**src/rtl/npc_lsu_pkg.sv**
```systemverilog
// Shared types and constants for the npc load/store unit.
// Encodes RISC-V funct3 sizes, completion error codes and the LSU state set.
package npc_lsu_pkg;

  localparam logic [2:0] F3_B  = 3'b000;
  localparam logic [2:0] F3_H  = 3'b001;
  localparam logic [2:0] F3_W  = 3'b010;
  localparam logic [2:0] F3_D  = 3'b011;
  localparam logic [2:0] F3_BU = 3'b100;
  localparam logic [2:0] F3_HU = 3'b101;
  localparam logic [2:0] F3_WU = 3'b110;

  localparam logic [1:0] ERR_OK       = 2'b00;
  localparam logic [1:0] ERR_MISALIGN = 2'b01;
  localparam logic [1:0] ERR_TIMEOUT  = 2'b10;
  localparam logic [1:0] ERR_ILLEGAL  = 2'b11;

  typedef enum logic [1:0] {IDLE, REQ, WAIT, DONE} lsu_state_t;

  // Byte-enable pattern for an access of 1/2/4/8 bytes at offset 0.
  function automatic logic [7:0] size_mask(input logic [1:0] sz);
    case (sz)
      2'b00:   return 8'h01;
      2'b01:   return 8'h03;
      2'b10:   return 8'h0F;
      default: return 8'hFF;
    endcase
  endfunction

endpackage

```
**src/rtl/npc_lsu_align.sv**
```systemverilog
// Combinational access checks, store lane shifting and load extraction.
// Purely a function of funct3, the byte offset and the data words.
module lsu_align import npc_lsu_pkg::*; #(
  parameter  int XLEN  = 32,
  localparam int BE_W  = XLEN / 8,
  localparam int OFF_W = $clog2(BE_W)
) (
  input  logic             is_store,
  input  logic [2:0]       funct3,
  input  logic [OFF_W-1:0] off,
  input  logic [XLEN-1:0]  wdata,
  input  logic [XLEN-1:0]  rdata,
  output logic             illegal,
  output logic             misalign,
  output logic [XLEN-1:0]  wdata_sh,
  output logic [BE_W-1:0]  wmask,
  output logic [XLEN-1:0]  rdata_ext
);

  localparam bit HAS_D = (XLEN == 64);

  logic [OFF_W+2:0] sh;
  logic [XLEN-1:0]  lane;
  logic [XLEN-1:0]  keep;
  logic             sgn;

  assign sh = {off, 3'b000};

  // Doubleword and LWU only exist on RV64; stores have no unsigned forms.
  always_comb begin
    if (is_store)
      illegal = funct3[2] || ((funct3[1:0] == 2'b11) && !HAS_D);
    else
      illegal = (funct3 == 3'b111) || (((funct3 == F3_D) || (funct3 == F3_WU)) && !HAS_D);
  end

  always_comb begin
    case (funct3[1:0])
      2'b00:   misalign = 1'b0;
      2'b01:   misalign = off[0];
      2'b10:   misalign = |off[1:0];
      default: misalign = |off;
    endcase
  end

  assign wdata_sh = wdata << sh;
  assign wmask    = is_store ? (BE_W'(size_mask(funct3[1:0])) << off) : '0;

  assign lane = rdata >> sh;

  // Mask the lane to the access size, then fill the upper bits for signed loads.
  always_comb begin
    case (funct3[1:0])
      2'b00: begin
        keep = XLEN'(8'hFF);
        sgn  = lane[7];
      end
      2'b01: begin
        keep = XLEN'(16'hFFFF);
        sgn  = lane[15];
      end
      2'b10: begin
        keep = XLEN'(32'hFFFF_FFFF);
        sgn  = lane[31];
      end
      default: begin
        keep = '1;
        sgn  = 1'b0;
      end
    endcase
    rdata_ext = (lane & keep) | ((sgn && !funct3[2]) ? ~keep : '0);
  end

endmodule

```
**src/rtl/npc_lsu.sv**
```systemverilog
// Multi-cycle load/store unit: accepts one op, issues a valid/ready memory
// request, waits for the response and returns extended load data or an error.
//
// state | meaning
// IDLE  | in_ready=1, waiting for an op; bad ops go straight to DONE
// REQ   | mem_req_valid=1, request fields held until mem_req_ready
// WAIT  | waiting for mem_resp_valid, timeout counter running
// DONE  | out_valid=1 for this single cycle, then back to IDLE
module npc_lsu import npc_lsu_pkg::*; #(
  parameter  int XLEN    = 32,
  parameter  int ADDR_W  = 32,
  parameter  int TIMEOUT = 0,
  parameter  int TO_W    = 16,
  localparam int BE_W    = XLEN / 8,
  localparam int OFF_W   = $clog2(BE_W)
) (
  input  logic              clk,
  input  logic              rst,
  input  logic              in_valid,
  output logic              in_ready,
  input  logic              in_is_store,
  input  logic [2:0]        in_funct3,
  input  logic [ADDR_W-1:0] in_addr,
  input  logic [XLEN-1:0]   in_wdata,
  input  logic [4:0]        in_rd,
  output logic              mem_req_valid,
  input  logic              mem_req_ready,
  output logic              mem_req_wen,
  output logic [ADDR_W-1:0] mem_req_addr,
  output logic [XLEN-1:0]   mem_req_wdata,
  output logic [BE_W-1:0]   mem_req_wmask,
  input  logic              mem_resp_valid,
  input  logic [XLEN-1:0]   mem_resp_rdata,
  output logic              out_valid,
  output logic [XLEN-1:0]   out_rdata,
  output logic [4:0]        out_rd,
  output logic              out_wen,
  output logic [1:0]        out_err
);

  lsu_state_t        state;
  logic              is_store_q;
  logic [2:0]        f3_q;
  logic [ADDR_W-1:0] addr_q;
  logic [XLEN-1:0]   wdata_q;
  logic [4:0]        rd_q;
  logic [TO_W-1:0]   to_cnt;

  logic              idle;
  logic              al_store;
  logic [2:0]        al_f3;
  logic [OFF_W-1:0]  al_off;
  logic              illegal;
  logic              misalign;
  logic [XLEN-1:0]   wdata_sh;
  logic [XLEN-1:0]   rdata_ext;
  logic              to_hit;

  assign idle     = (state == IDLE);
  assign in_ready = idle;

  // Checks see the live op in IDLE so errors resolve on the accept edge;
  // afterwards everything comes from the latched copy and stays stable.
  assign al_store = idle ? in_is_store : is_store_q;
  assign al_f3    = idle ? in_funct3 : f3_q;
  assign al_off   = idle ? in_addr[OFF_W-1:0] : addr_q[OFF_W-1:0];

  lsu_align #(.XLEN(XLEN)) u_align (
    .is_store  (al_store),
    .funct3    (al_f3),
    .off       (al_off),
    .wdata     (wdata_q),
    .rdata     (mem_resp_rdata),
    .illegal   (illegal),
    .misalign  (misalign),
    .wdata_sh  (wdata_sh),
    .wmask     (mem_req_wmask),
    .rdata_ext (rdata_ext)
  );

  assign mem_req_wen   = is_store_q;
  assign mem_req_addr  = {addr_q[ADDR_W-1:OFF_W], {OFF_W{1'b0}}};
  assign mem_req_wdata = is_store_q ? wdata_sh : '0;

  assign to_hit = (TIMEOUT != 0) && (to_cnt == TO_W'(TIMEOUT - 1));

  always_ff @(posedge clk or posedge rst) begin
    if (rst) begin
      state         <= IDLE;
      is_store_q    <= 1'b0;
      f3_q          <= '0;
      addr_q        <= '0;
      wdata_q       <= '0;
      rd_q          <= '0;
      to_cnt        <= '0;
      mem_req_valid <= 1'b0;
      out_valid     <= 1'b0;
      out_rdata     <= '0;
      out_rd        <= '0;
      out_wen       <= 1'b0;
      out_err       <= ERR_OK;
    end else begin
      case (state)
        IDLE: begin
          if (in_valid) begin
            is_store_q <= in_is_store;
            f3_q       <= in_funct3;
            addr_q     <= in_addr;
            wdata_q    <= in_wdata;
            rd_q       <= in_rd;
            if (illegal || misalign) begin
              state     <= DONE;
              out_valid <= 1'b1;
              out_err   <= illegal ? ERR_ILLEGAL : ERR_MISALIGN;
              out_rdata <= '0;
              out_rd    <= in_rd;
              out_wen   <= 1'b0;
            end else begin
              state         <= REQ;
              mem_req_valid <= 1'b1;
            end
          end
        end
        REQ: begin
          if (mem_req_ready) begin
            state         <= WAIT;
            mem_req_valid <= 1'b0;
            to_cnt        <= '0;
          end
        end
        WAIT: begin
          to_cnt <= to_cnt + TO_W'(1);
          // A response arriving on the timeout cycle still counts as success.
          if (mem_resp_valid) begin
            state     <= DONE;
            out_valid <= 1'b1;
            out_err   <= ERR_OK;
            out_rd    <= rd_q;
            out_wen   <= !is_store_q;
            out_rdata <= is_store_q ? '0 : rdata_ext;
          end else if (to_hit) begin
            state     <= DONE;
            out_valid <= 1'b1;
            out_err   <= ERR_TIMEOUT;
            out_rd    <= rd_q;
            out_wen   <= 1'b0;
            out_rdata <= '0;
          end
        end
        DONE: begin
          state     <= IDLE;
          out_valid <= 1'b0;
          out_wen   <= 1'b0;
        end
        default: state <= IDLE;
      endcase
    end
  end

endmodule
```
**config.mk**
```make
export PLATFORM = asap7
export DESIGN_NAME = npc_lsu
export DESIGN_NICKNAME = d
export VERILOG_FILES = /design/src/rtl/npc_lsu_pkg.sv /design/src/rtl/npc_lsu_align.sv /design/src/rtl/npc_lsu.sv
export SDC_FILE = /design/constraint.sdc
export NUM_CORES = 1
export LEC_CHECK = 0
export BUFFER_PORTS_ARGS = -buffer_cell BUFx2_ASAP7_75t_R
export CORE_UTILIZATION = 54
export CORNER = BC
export CTS_CLUSTER_DIAMETER = 15
export DETAILED_ROUTE_END_ITERATION = 16
export HOLD_SLACK_MARGIN = 6.0
export PLACE_DENSITY = 0.82
export SLEW_MARGIN = 10
export SYNTH_ARGS = -nofsm -noshare
export SYNTH_HDL_FRONTEND = slang
export SYNTH_SLANG_ARGS = --single-unit
```
**constraint.sdc**
```tcl
# times in ps, capacitances in fF
create_clock -name clk -period 310 [get_ports clk]
set_input_delay 31 -clock clk [delete_from_list [all_inputs] [get_ports clk]]
set_output_delay 31 -clock clk [all_outputs]
set_load 1 [all_outputs]
```
# --- After elaboration in Yosys (flattened, before gate mapping) ---
# Index checks and enable logic that the tools add are counted.
totals:
  register_bits: 117
  output_inout_bits: 112
  word_cells: 92
classes:
  n_eq_ne: 14
  shifts: 3
  n_mux: 42
  n_bitwise: 3
  n_reduce_logical: 18
ops:
  columns: ["cell", "count"]
  rows:
  - ["$mux W32", 6]
  - ["$pmux W32 S2", 2]
  - ["$and A32 B32 Y32", 1]
  - ["$not A32 Y32", 1]
  - ["$or A32 B32 Y32", 1]
  - ["$shl A32 B5 Y32", 1]
  - ["$shr A32 B5 Y32", 1]
  - ["$mux W2", 9]
  - ["$mux W5", 3]
  - ["$pmux W4 S3", 1]
  - ["$reduce_and A4 Y1", 3]
  - ["$mux W1", 11]
  - ["$pmux W5 S2", 1]
  - ["$pmux W1 S3", 3]
  - ["$eq A2 B2 Y1 const B", 4]
  - ["$ne A2 B2 Y1 const B", 4]
  - ["$pmux W2 S4", 1]
  - ["$eq A3 B3 Y1 const B", 2]
  - ["$eq A2 B1 Y1 const B", 2]
  - ["$logic_not A2 Y1", 2]
  - ["$logic_or A1 B1 Y1", 4]
  - ["$mux W4", 1]
  - ["$pmux W1 S2", 2]
  - ["$pmux W2 S2", 1]
  - ["11 further kinds", 13]

# --- Logic depth before layout (Yosys ltp) ---
# Gate-level depths: netlist of run 1.
depth:
  ltp_word: 10
  mapped_depth: 11
  depth_no_buf: 7

# --- By module ---
# Synthesis of run 1 repeated with hierarchy kept, for this count alone.
unflattened:
  cells_unflattened: 788
  area_unflattened_um2: 101.331
by_module_without_submodules:
  columns: ["module", "instances", "cells_each", "area_per_inst_um2", "seq_area_each_um2"]
  rows:
  - ["npc_lsu", 1, 554, 80.073, 44.352]
  - ["lsu_align", 1, 234, 21.258, 0.000]

# --- Worst setup path before layout of run 1 ---
# No wires, ideal clock.
synth_path:
  kind: "register to output"
  start: "register state[1]"
  end: "output port mem_req_wdata[26]"
  t_arrival_ps: 227.3
  required_ps: 279.0
  slack_ps: 51.7
  stages_incl_launch_ff: 10
  path_cell_list: "DFFASRHQNx1 -> NAND2x2 -> BUFx6f -> BUFx12f -> NAND2x1 -> NAND2x1 -> BUFx2 -> NAND2x1 -> OA211x2 -> OA21x2"
synth_between:
  elab_chain_len: 4
synth_lines:
  columns: ["element", "line", "source"]
  rows:
  - ["from (decl)", "npc_lsu.sv:41", "lsu_state_t state;"]
  - ["from (signal assigned)", "npc_lsu.sv:89", "state <= IDLE;"]
  - ["from (signal assigned)", "npc_lsu.sv:112", "state <= DONE;"]
  - ["from (signal assigned)", "npc_lsu.sv:119", "state <= REQ;"]
  - ["$logic_not A2 Y1", "npc_lsu.sv:59", "assign idle = (state == IDLE);"]
  - ["$mux W2", "npc_lsu.sv:66", "assign al_off = idle ? in_addr[OFF_W-1:0] : addr_q[OFF_W-1:0];"]
  - ["$shl A32 B5 Y32", "npc_lsu_align.sv:46", "assign wdata_sh = wdata << sh;"]
  - ["$mux W32", "npc_lsu.sv:83", "assign mem_req_wdata = is_store_q ? wdata_sh : '0;"]
  - ["to (decl)", "npc_lsu.sv:30", "output logic [XLEN-1:0] mem_req_wdata,"]
# Every way passes these cells.

# --- Worst setup path in the final report of run 1 ---
layout_path:
  start: "register state[0]"
  end: "output port mem_req_wdata[5]"
# The elaborated chain is that of the path after synthesis.

==> flow_metrics.tcl, run 1 <==
set metrics [dict create \
    run_status "complete, no violations" \
    clock_latency_ps 61 \
    timing.fmax_ghz 3.31 \
    grt_usage_pct 14.1 \
    slew_viol_final 0 \
    overflow 0 \
    die_w_um 15.9 \
    die_area_um2 253 \
    final-seq-area_um2 44.4 \
    synth-seq-cells 117 \
    routed-via-count 9609 \
    cts_sinks 117 \
    slowest_delay_ps 50 \
    cts_max_path_buffers 2 \
    vias_in_the_first_global_route 9135 \
    count_of_synthesis_stage_warnings_from_yosys 1 \
    unrepaired_setup_endpoints_after_global_routing "false" \
    buffer_ports.inserted 219 \
    totalWireLength_um 2960 \
    synth_top_flop_cell "DFFASRHQNx1" \
    drt_first_pass_iters 4 \
    clock_tree.root_cell "BUFx4" \
    floorplan.core_area_um2 191 \
    netlist_area_um2 105 \
    cp_slowest_cell "DFFASRHQNx1" \
    final_layout_size_suffix_gt1_share_pct 53.3 \
    timing_hold_violations_final 0 \
    critical_path_endpoint_category "primary output" \
    relSlewSlack_pct 50.4 \
    std_cell_rows 51 \
    grt_first_pass_wirelength_um 4520 \
    finalSetupViolations 0 \
    number_of_instances_in_the_synthesized_netlist 785 \
    power.ir.vdd_worst_mv 10.1 \
    drv.max_cap_violation_count 0 \
    synth_cell_type_count 34 \
    num-nets-final 1405 \
    async_set_or_reset_register_ratio_after_synthesis_pct 100 \
    worstHoldPathType "in2reg" \
    tightest_slew_ps 159 \
    part_of_the_cycle_the_worst_path_needs_pct 97.6 \
    leakagePower_nw 77.2 \
    routed_via_density 6.82 \
    ioPinCount 222 \
    routabilityCongestion 0.591 \
    fillers 879 \
    synth_sequential_area_ratio_pct 42.4 \
    die_height_um 15.9 \
    drtIter0Drc 314 \
    placement.setup.worst_slack_ps 21.4 \
    layout-area-overhead-vs-synth_pct 39.3 \
    post-dp-hpwl_um 1860 \
    maximum_fanout_along_the_worst_path 15 \
    initial_utilization_pct 54.7 \
    syn_area_per_cell_um2 0.133 \
    power_per_cell_area_nw_per_um2 30200 \
    tritoncts "done" \
    crit_chain "NAND2x2, INVx5, NAND2x2, BUFx4f, AND2x4, OR3x2, NOR2x1, BUFx2" \
    fin_tns_setup_ps 0 \
    htree_levels 4 \
    drt-wirelength-per-cell_um 2.10 \
    cpMostUsedCell "NAND2x2" \
    cp_data_required_time_ps 279 \
    worst_clock_skew_ps 3.60 \
    route.antenna.remaining_nets 0 \
    cts.clk_slew.worst_paths_ps 10 \
    cp-start-kind "flop" \
    timing.setup.critical_path_class "reg2out" \
    numCtsBuffers 17 \
    area_of_combinational_cells_with_multiple_inputs_um2 48.8 \
    worst_ep_arrival_time_ps 271 \
    insertedDiodeCount 0 \
    detail_route.drc_violations 0 \
    grt_start_max_net_pins 95 \
    fin_ws_ps 7.54 \
    post_layout_minimum_cycle_time_ps 302 \
]
==> layout make-up <==
cell class | count | area share [%]
multi-input cells | 476 | 33.5
inverters | 104 | 3.18
flip-flops and latches | 117 | 30.5
repair inverters | 1 | 0.0401
repair buffers | 459 | 23.8
clock buffers | 23 | 3.08
well taps | 102 | 2.04
clock inverters | 7 | 0.371
tie cells | 119 | 3.58
==> power by group <==
part	switching, mW	leakage, nW	internal [mW]
logic	1.24	59.0	1.39
registers	0.175	13.6	0.927
clock network	0.249	4.57	0.409
==> worst max-delay path: cells and delay by family (launching register included) <==
family                 cells  cell delay (ps)
buffers and inverters      3               50
and+or+nand+nor            5              103
DFF                        1               50
==> path summary, 6_finish.rpt <==
| path | from | slack [ps] | endpoint | cells after the start |
|---|---|---|---|---|
| setup reg to reg | state[0] | 8 | out_rdata[18] | 8 |
| max in group asynchronous | rst | 208 | wdata_q[14] | 5 |
| min in group asynchronous | rst | 15 | addr_q[25] | 4 |
| hold reg to reg | out_valid | 39 | out_valid | 1 |
| setup / recovery | state[0] | 8 | mem_req_wdata[5] | 8 |
| hold / removal | in_valid | 8 | out_err[1] | 4 |
==> cells in the mapped netlist, types with 2 or more instances <==
master	n	share of area [%]
BUFx6f	6	0.84
NAND2x1	66	5.5
OA21x2	122	12
OA211x2	35	3.9
AO32x1	2	0.22
AO221x1	18	2.5
AOI22x1	3	0.42
BUFx12f	2	0.50
AND3x1	48	4.0
OAI21x1	7	0.78
OR4x1	3	0.29
BUFx3	4	0.33
BUFx2	73	5.1
INVx1	103	4.3
AO21x1	77	6.4
NOR2x1	15	1.3
AOI21x1	7	0.78
OAI22x1	7	0.98
AND4x1	2	0.20
OR3x1	18	1.5
OR2x2	7	0.59
NAND2x2	4	0.56
AND2x2	21	1.8
AO22x1	3	0.38
DFFASRHQNx1	117	42
AO211x2	7	1.6
==> kinds of logic (layout without fill, tap and decap cells) <==
group	Yosys count	after routing	share of synthesized area (%)
AND/OR/NAND/NOR	186	186	15.9
other	2	119	0.0837
buffers and inverters	190	594	11.3
AO/OA/AOI/OAI	290	290	30.3
flip-flops	117	117	42.4
==> stage by stage <==
stage	area [um2]	utilization [%]	std cells	power [mW]	hold slack, ps
3_5_place_dp	123	64.4	1153	3.46	38.5
6_report	146	76.2	1408	4.39	8.23
5_1_grt	146	76.2	1408	4.52	6.00
2_1_floorplan	110	-	902	3.08	35.9
4_1_cts	144	75.5	1394	4.30	6.04
3_3_place_gp	123	64.4	1153	3.44	38.3
==> timing repair <==
item,in CTS,in global routing
setup endpoints to repair,35,33
cloned,3,3
setup buffers,6,7
pin swaps,6,5
hold buffers,203,4
gates resized for setup,15,7
hold endpoints to repair,136,4
==> flip-flops by register name, indices dropped and copies added, names as in the netlist, 2 cells and up <==
| register | count |
|---|---|
| wdata_q | 32 |
| out_rd | 5 |
| state | 2 |
| addr_q | 32 |
| out_rdata | 32 |
| out_err | 2 |
| rd_q | 5 |
| f3_q | 3 |
==> layer usage <==
layer  wire length, um  GRT usage (%)
M2                 897           29.8
M3                1520           29.9
M4                 369           3.99
M5                 170           5.21
M6                   0              0
M7                   0              0
==> layout by cell type, fill, tap and decap left out, types with 5 or more instances in the layout <==
cell type	count
BUFx2	429
OA21x2	122
DFFASRHQNx1	117
TIEHIx1	117
INVx1	102
AO21x1	77
NAND2x1	61
AND3x1	48
OA211x2	35
BUFx3	20
AND2x2	19
AO221x1	18
OR3x1	17
BUFx10	16
NOR2x1	15
NAND2x2	9
BUFx6f	8
OR2x2	7
OAI21x1	7
AOI21x1	7
OAI22x1	7
AO211x2	7
INVx3	5
BUFx8	5
Power figures use the tool's default switching activity.
==> run 2, diff against run 1 <==
--- a/config.mk
+++ b/config.mk
@@ -12,6 +12,7 @@
 export DETAILED_ROUTE_END_ITERATION = 16
 export HOLD_SLACK_MARGIN = 6.0
 export PLACE_DENSITY = 0.82
+export REMOVE_ABC_BUFFERS = 1
 export SLEW_MARGIN = 10
 export SYNTH_ARGS = -nofsm -noshare
 export SYNTH_HDL_FRONTEND = slang
==> run 2 against run 1 <==
Flip-flop and latch count is the same. Via count is 3.1% higher. Global-route usage is 0.41 points higher. Non-clock buffer count increased by 27. Wire length increased by 4.1%. Core utilization grew 1.1 points. First-iteration DRC count up 23%. Register-to-register slack gained 8 ps. Sequential power about the same. Final area grew 1.4%. Total power increased by 1.9%. Critical path type unchanged.
==> flow_metrics.tcl, run 2 (synthesis gave the netlist of run 1 again) <==
set metrics [dict create \
    insertedDiodeCount 0 \
    leakagePower_nw 78.5 \
    routabilityCongestion 0.624 \
    grt_start_max_net_pins 95 \
    worstHoldPathType "in2reg" \
    power_per_cell_area_nw_per_um2 30300 \
    drtIter0Drc 387 \
    worst_clock_skew_ps 3.08 \
    drv.max_cap_violation_count 0 \
    drt-wirelength-per-cell_um 2.14 \
    timing.setup.critical_path_class "reg2out" \
    grt_usage_pct 14.5 \
    crit_family "simple AND/OR/NAND/NOR gates" \
    layout_common_cells "451 x BUFx2, 122 x OA21x2, 117 x DFFASRHQNx1, 117 x TIEHIx1, 102 x INVx1" \
    slew_viol_final 0 \
    cp-start-kind "flop" \
    cts_sinks 117 \
    rrSetupSlack_ps 16 \
    routed_via_density 6.89 \
    route.antenna.remaining_nets 0 \
    cpMostUsedCell "BUFx6f" \
    fillers 817 \
    std_cell_rows 51 \
    timing.hold.ws_ps 8.64 \
    critical_path_endpoint_category "primary output" \
    detail_route.drc_violations 0 \
    numCtsBuffers 17 \
    fin_area_um2 148 \
    finalSetupViolations 0 \
    tritoncts "done" \
    htree_levels 4 \
    post-dp-hpwl_um 1860 \
    timing.rr.start "state[0]" \
    relSlewSlack_pct 49.6 \
    initial_utilization_pct 54.7 \
    reg2reg_to "out_rdata[26]" \
    run_status "complete, no violations" \
    tightest_slew_ps 161 \
    part_of_the_cycle_the_worst_path_needs_pct 97.7 \
    floorplan.core_area_um2 191 \
    cts.clk_slew.worst_paths_ps 11 \
    maximum_fanout_along_the_worst_path 12 \
    grt_first_pass_wirelength_um 4630 \
    power.ir.vdd_worst_mv 9.19 \
    dpl_cell_area_um2 123 \
    crit_chain "NAND2x2, BUFx6f, NAND2x1, BUFx6f, AND2x4, OR3x2, NOR2x1, BUFx2" \
    vias_in_the_first_global_route 9149 \
    cp_data_required_time_ps 279 \
    ioPinCount 222 \
    layout.cells.most_common "BUFx2" \
    totalWireLength_um 3080 \
    clock_latency_ps 61 \
    post_layout_minimum_cycle_time_ps 303 \
    unrepaired_setup_endpoints_after_global_routing "false" \
    timing_hold_violations_final 0 \
    layout-area-overhead-vs-synth_pct 41.2 \
    final-seq-area_um2 44.4 \
    cp_slowest_cell "DFFASRHQNx1" \
    die_height_um 15.9 \
    biggestRegsByFlops "addr_q x32, out_rdata x32, wdata_q x32" \
    die_area_um2 253 \
    path_length_in_cells_of_the_critical_path 8 \
    timing.fmax_ghz 3.30 \
    worst_ep_arrival_time_ps 272 \
    die_w_um 15.9 \
    final_layout_size_suffix_gt1_share_pct 54.2 \
    buffer_ports.inserted 219 \
    drt_first_pass_iters 4 \
    worst_setup_path_endpoint "mem_req_wdata[1]" \
    cp-startpoint "state[1]" \
    num-nets-final 1432 \
    cts_max_path_buffers 2 \
    worstRegToRegCells 9 \
    overflow 0 \
    slowest_delay_ps 49 \
    area_of_combinational_cells_with_multiple_inputs_um2 48.6 \
    clock_tree.root_cell "BUFx4" \
    routed-via-count 9904 \
    cp.buffers_inverters 3 \
]
-- run 2: worst min path at each step --
stage | start | endpoint | slack (ps) | cells after the start
after floorplan | in_addr[10] | addr_q[10] | 36 | 1
after global placement | out_valid | out_valid | 38 | 1
after detailed placement | out_valid | out_valid | 39 | 1
after CTS | in_wdata[2] | wdata_q[2] | 6 | 4
after global routing | in_addr[18] | addr_q[18] | 6 | 4
final | mem_resp_rdata[12] | out_rdata[4] | 9 | 5
-- run 2: where the power goes --
part / switching (mW) / internal, mW
Sequential: 0.174 / 0.927
Clock: 0.283 / 0.364
Combinational: 1.28 / 1.45
-- run 2: cell type report --
type / count / area share, %
Clock inverter: 12 / 0.918
Multi-Input combinational cell: 476 / 32.9
Inverter: 104 / 3.13
Timing Repair inverter: 1 / 0.0395
Tie cell: 119 / 3.53
Clock buffer: 20 / 2.57
Tap cell: 102 / 2.01
Sequential cell: 117 / 30.0
Timing Repair Buffer: 486 / 24.8
-- run 2: per-stage QoR --
| step | utilization [%] | cells | setup TNS, ps | setup slack [ps] | power (mW) |
|---|---|---|---|---|---|
| 3_3_place_gp | 64.6 | 1156 | 0 | 8.99 | 3.46 |
| 2_1_floorplan | - | 816 | -21466 | -244 | 2.89 |
| 3_5_place_dp | 64.6 | 1156 | 0 | 5.04 | 3.47 |
| 4_1_cts | 76.4 | 1419 | 0 | 1.27 | 4.36 |
| 6_report | 77.3 | 1437 | 0 | 7.13 | 4.47 |
| 5_1_grt | 77.3 | 1437 | 0 | 0.430 | 4.60 |
-- run 2: timing repair --
item,4_1_cts,5_1_grt
hold buffers,222,9
pin swaps,6,6
resized for setup,13,1
hold endpoints to repair,176,9
endpoints found under the setup margin,36,32
gates cloned,1,1
setup buffers,9,8
-- run 2: tightest hold or removal path, stage by stage --
cell and delay (ps):
BUFx2 11, OA21x2 12, OA21x2 16, AOI21x1 6, OAI22x1 6
-- run 2: metal layers --
metal,vias to the layer above,wire [um],global-route usage [%]
M4,121,532,5.93
M6,0,0,0
M7,-,0,0
M1,3595,-,-
M2,5186,896,31.2
M5,0,107,3.57
M3,1002,1540,30.3
==> run 3, diff against run 2 <==
--- a/config.mk
+++ b/config.mk
@@ -6,12 +6,12 @@
 export NUM_CORES = 1
 export LEC_CHECK = 0
 export BUFFER_PORTS_ARGS = -buffer_cell BUFx2_ASAP7_75t_R
-export CORE_UTILIZATION = 54
+export CORE_UTILIZATION = 59
 export CORNER = BC
 export CTS_CLUSTER_DIAMETER = 15
 export DETAILED_ROUTE_END_ITERATION = 16
 export HOLD_SLACK_MARGIN = 6.0
-export PLACE_DENSITY = 0.82
+export PLACE_DENSITY = 0.89
 export REMOVE_ABC_BUFFERS = 1
 export SLEW_MARGIN = 10
 export SYNTH_ARGS = -nofsm -noshare
==> constraint.sdc (replaced) <==
# times in ps, capacitances in fF
create_clock -name clk -period 350 [get_ports clk]
set_input_delay 35 -clock clk [delete_from_list [all_inputs] [get_ports clk]]
set_output_delay 35 -clock clk [all_outputs]
set_load 1 [all_outputs]
==> run 3 against run 2 <==
Wire length decreased by 3.3%. Total power decreased by 16%. Clock skew increased by 5.6 ps. Flip-flop and latch count unchanged. Global-route usage increased by 1.0 points. Count of clock-buffer cells in the layout decreased by 2.
==> flow_metrics.tcl, run 3 (synthesis gave the netlist of run 1 again) <==
set metrics [dict create \
    run_status "complete, no violations" \
    die_w_um 15.3 \
    netSwitchingFraction_pct 39.7 \
    critical_path_endpoint_category "primary output" \
    drt-wirelength-per-cell_um 2.18 \
    share_comb_of_total_power_pct 59.0 \
    fin_tns_setup_ps 0 \
    grt_start_max_net_pins 95 \
    grt_first_pass_wirelength_um 4590 \
    vias_in_the_first_global_route 9087 \
    htree_levels 4 \
    tightest_slew_ps 169 \
    worstHoldPathType "in2async" \
    dpl.cell_count 1148 \
    timing.fmax_ghz 2.89 \
    m2_wl_um 814 \
    fin_area_um2 142 \
    numCtsBuffers 17 \
    layout-area-overhead-vs-synth_pct 35.4 \
    power.share.sequential_pct 26.1 \
    cp-start-kind "flop" \
    layout_common_cells "400 x BUFx2, 122 x OA21x2, 117 x DFFASRHQNx1, 117 x TIEHIx1, 102 x INVx1" \
    power.share.clock_pct 14.9 \
    drt_first_pass_iters 4 \
    drv.max_cap_violation_count 0 \
    leakagePower_nw 73.9 \
    totalWireLength_um 2970 \
    routabilityCongestion 0.587 \
    detailroute.wirelength.m3_um 1500 \
    slew_viol_final 0 \
    final_layout_size_suffix_gt1_share_pct 51.6 \
    timing.setup.critical_path_class "reg2out" \
    cts.clk_slew.worst_paths_ps 13 \
    biggestRegsByFlops "addr_q x32, out_rdata x32, wdata_q x32" \
    clock_tree.root_cell "BUFx4" \
    area_of_combinational_cells_with_multiple_inputs_um2 48.5 \
    std_cell_rows 49 \
    routed-via-count 9630 \
    post_layout_minimum_cycle_time_ps 346 \
    final-seq-area_um2 44.4 \
    num-nets-final 1364 \
    floorplan.core_area_um2 176 \
    global_route.usage.m4_pct 7.05 \
    power.ir.vdd_worst_mv 7.09 \
    routed_via_density 7.05 \
    finalSetupViolations 0 \
    maximum_fanout_along_the_worst_path 35 \
    worst_clock_skew_ps 8.72 \
    grt_usage_pct 15.5 \
    post_layout_nonfiller_instances 1365 \
    detail_route.drc_violations 0 \
    cts_max_path_buffers 2 \
    timing_hold_violations_final 0 \
    tritoncts "done" \
    groute.layer.m2.usage_pct 32.1 \
    m4_length_um 546 \
    overflow 0 \
    rrSetupSlack_ps 46 \
    initial_utilization_pct 59.5 \
    cp_data_required_time_ps 315 \
    cts_sinks 117 \
    buffer_ports.inserted 219 \
    layout.cells.most_common "BUFx2" \
    post-dp-hpwl_um 1800 \
    dpl_cell_area_um2 123 \
    unrepaired_setup_endpoints_after_global_routing "true" \
    fillers 687 \
    die_height_um 15.3 \
    busiest_layer "M3" \
    ioPinCount 222 \
    worst_ep_arrival_time_ps 311 \
    die_area_um2 234 \
    clock_latency_ps 66 \
    power.internal_mw 2.25 \
    switchingPower_mw 1.49 \
    part_of_the_cycle_the_worst_path_needs_pct 98.7 \
    power_per_cell_area_nw_per_um2 26400 \
    drtIter0Drc 336 \
    relSlewSlack_pct 47.3 \
    grtUsagem3_pct 32.7 \
    route.antenna.remaining_nets 0 \
    insertedDiodeCount 0 \
]
## run 3: cell type report
type	count	area share, %
Tap cell	98	2.02
Sequential cell	117	31.3
Timing Repair Buffer	419	22.0
Multi-Input combinational cell	476	34.3
Clock inverter	14	0.886
Inverter	104	3.27
Tie cell	119	3.68
Clock buffer	18	2.50
## run 3: critical path, stage by stage (launching register included)
cell and delay, ps:
DFFASRHQNx1 49, NAND2x2 23, BUFx4f 25, NAND2x1 8
BUFx3 24, NAND2x2 14, BUFx10 22, NAND2x1 10
OA211x2 27, OA21x2 17, BUFx2 14
## run 3: repair_timing
action / in CTS / in global routing
endpoints found under the hold margin: 112 / 5
setup buffers: 4 / 0
endpoints found under the setup margin: 34 / 25
pin swaps: 2 / 2
hold buffers: 176 / 5
cloned: 0 / 0
resized for setup: 6 / 7
## run 3: power groups by stage
| stage | Combinational (mW) | Clock (mW) | Sequential (mW) |
|---|---|---|---|
| 3_5_place_dp | 2.07 | 0 | 0.979 |
| 3_3_place_gp | 2.05 | 0 | 0.977 |
| 6_report | 2.21 | 0.558 | 0.976 |
| 4_1_cts | 2.14 | 0.552 | 0.967 |
| 2_1_floorplan | 1.60 | 0 | 0.967 |
| 5_1_grt | 2.28 | 0.573 | 0.983 |
## run 3: path summary, 6_finish.rpt
path / startpoint / endpoint / cells past startpoint
hold / removal: rst / addr_q[28] / 3
setup / recovery: state[1] / mem_req_wdata[24] / 10
max in group asynchronous: rst / out_rdata[5] / 4
min in group clk: in_addr[7] / addr_q[7] / 4
hold reg to reg: out_rdata[2] / out_rdata[2] / 1
setup reg to reg: state[1] / out_err[1] / 8
## run 3: per-layer routing
layer | part of all wire, % | vias to the layer above
M1 | - | 3459
M5 | 3.9 | 0
M6 | 0 | 0
M3 | 50 | 1067
M7 | 0 | -
M2 | 27 | 4968
M4 | 18 | 136
## run 3: stage by stage
stage	total power [mW]	worst slack [ps]	hold slack, ps	utilization [%]
detailed placement	3.05	30.3	39.1	69.9
global route	3.84	-4.29	6.04	80.5
CTS	3.66	4.14	6.15	80.2
floorplan	2.56	-204	37.2	-
global placement	3.03	35.2	38.9	69.9
finish	3.74	4.47	6.81	80.5
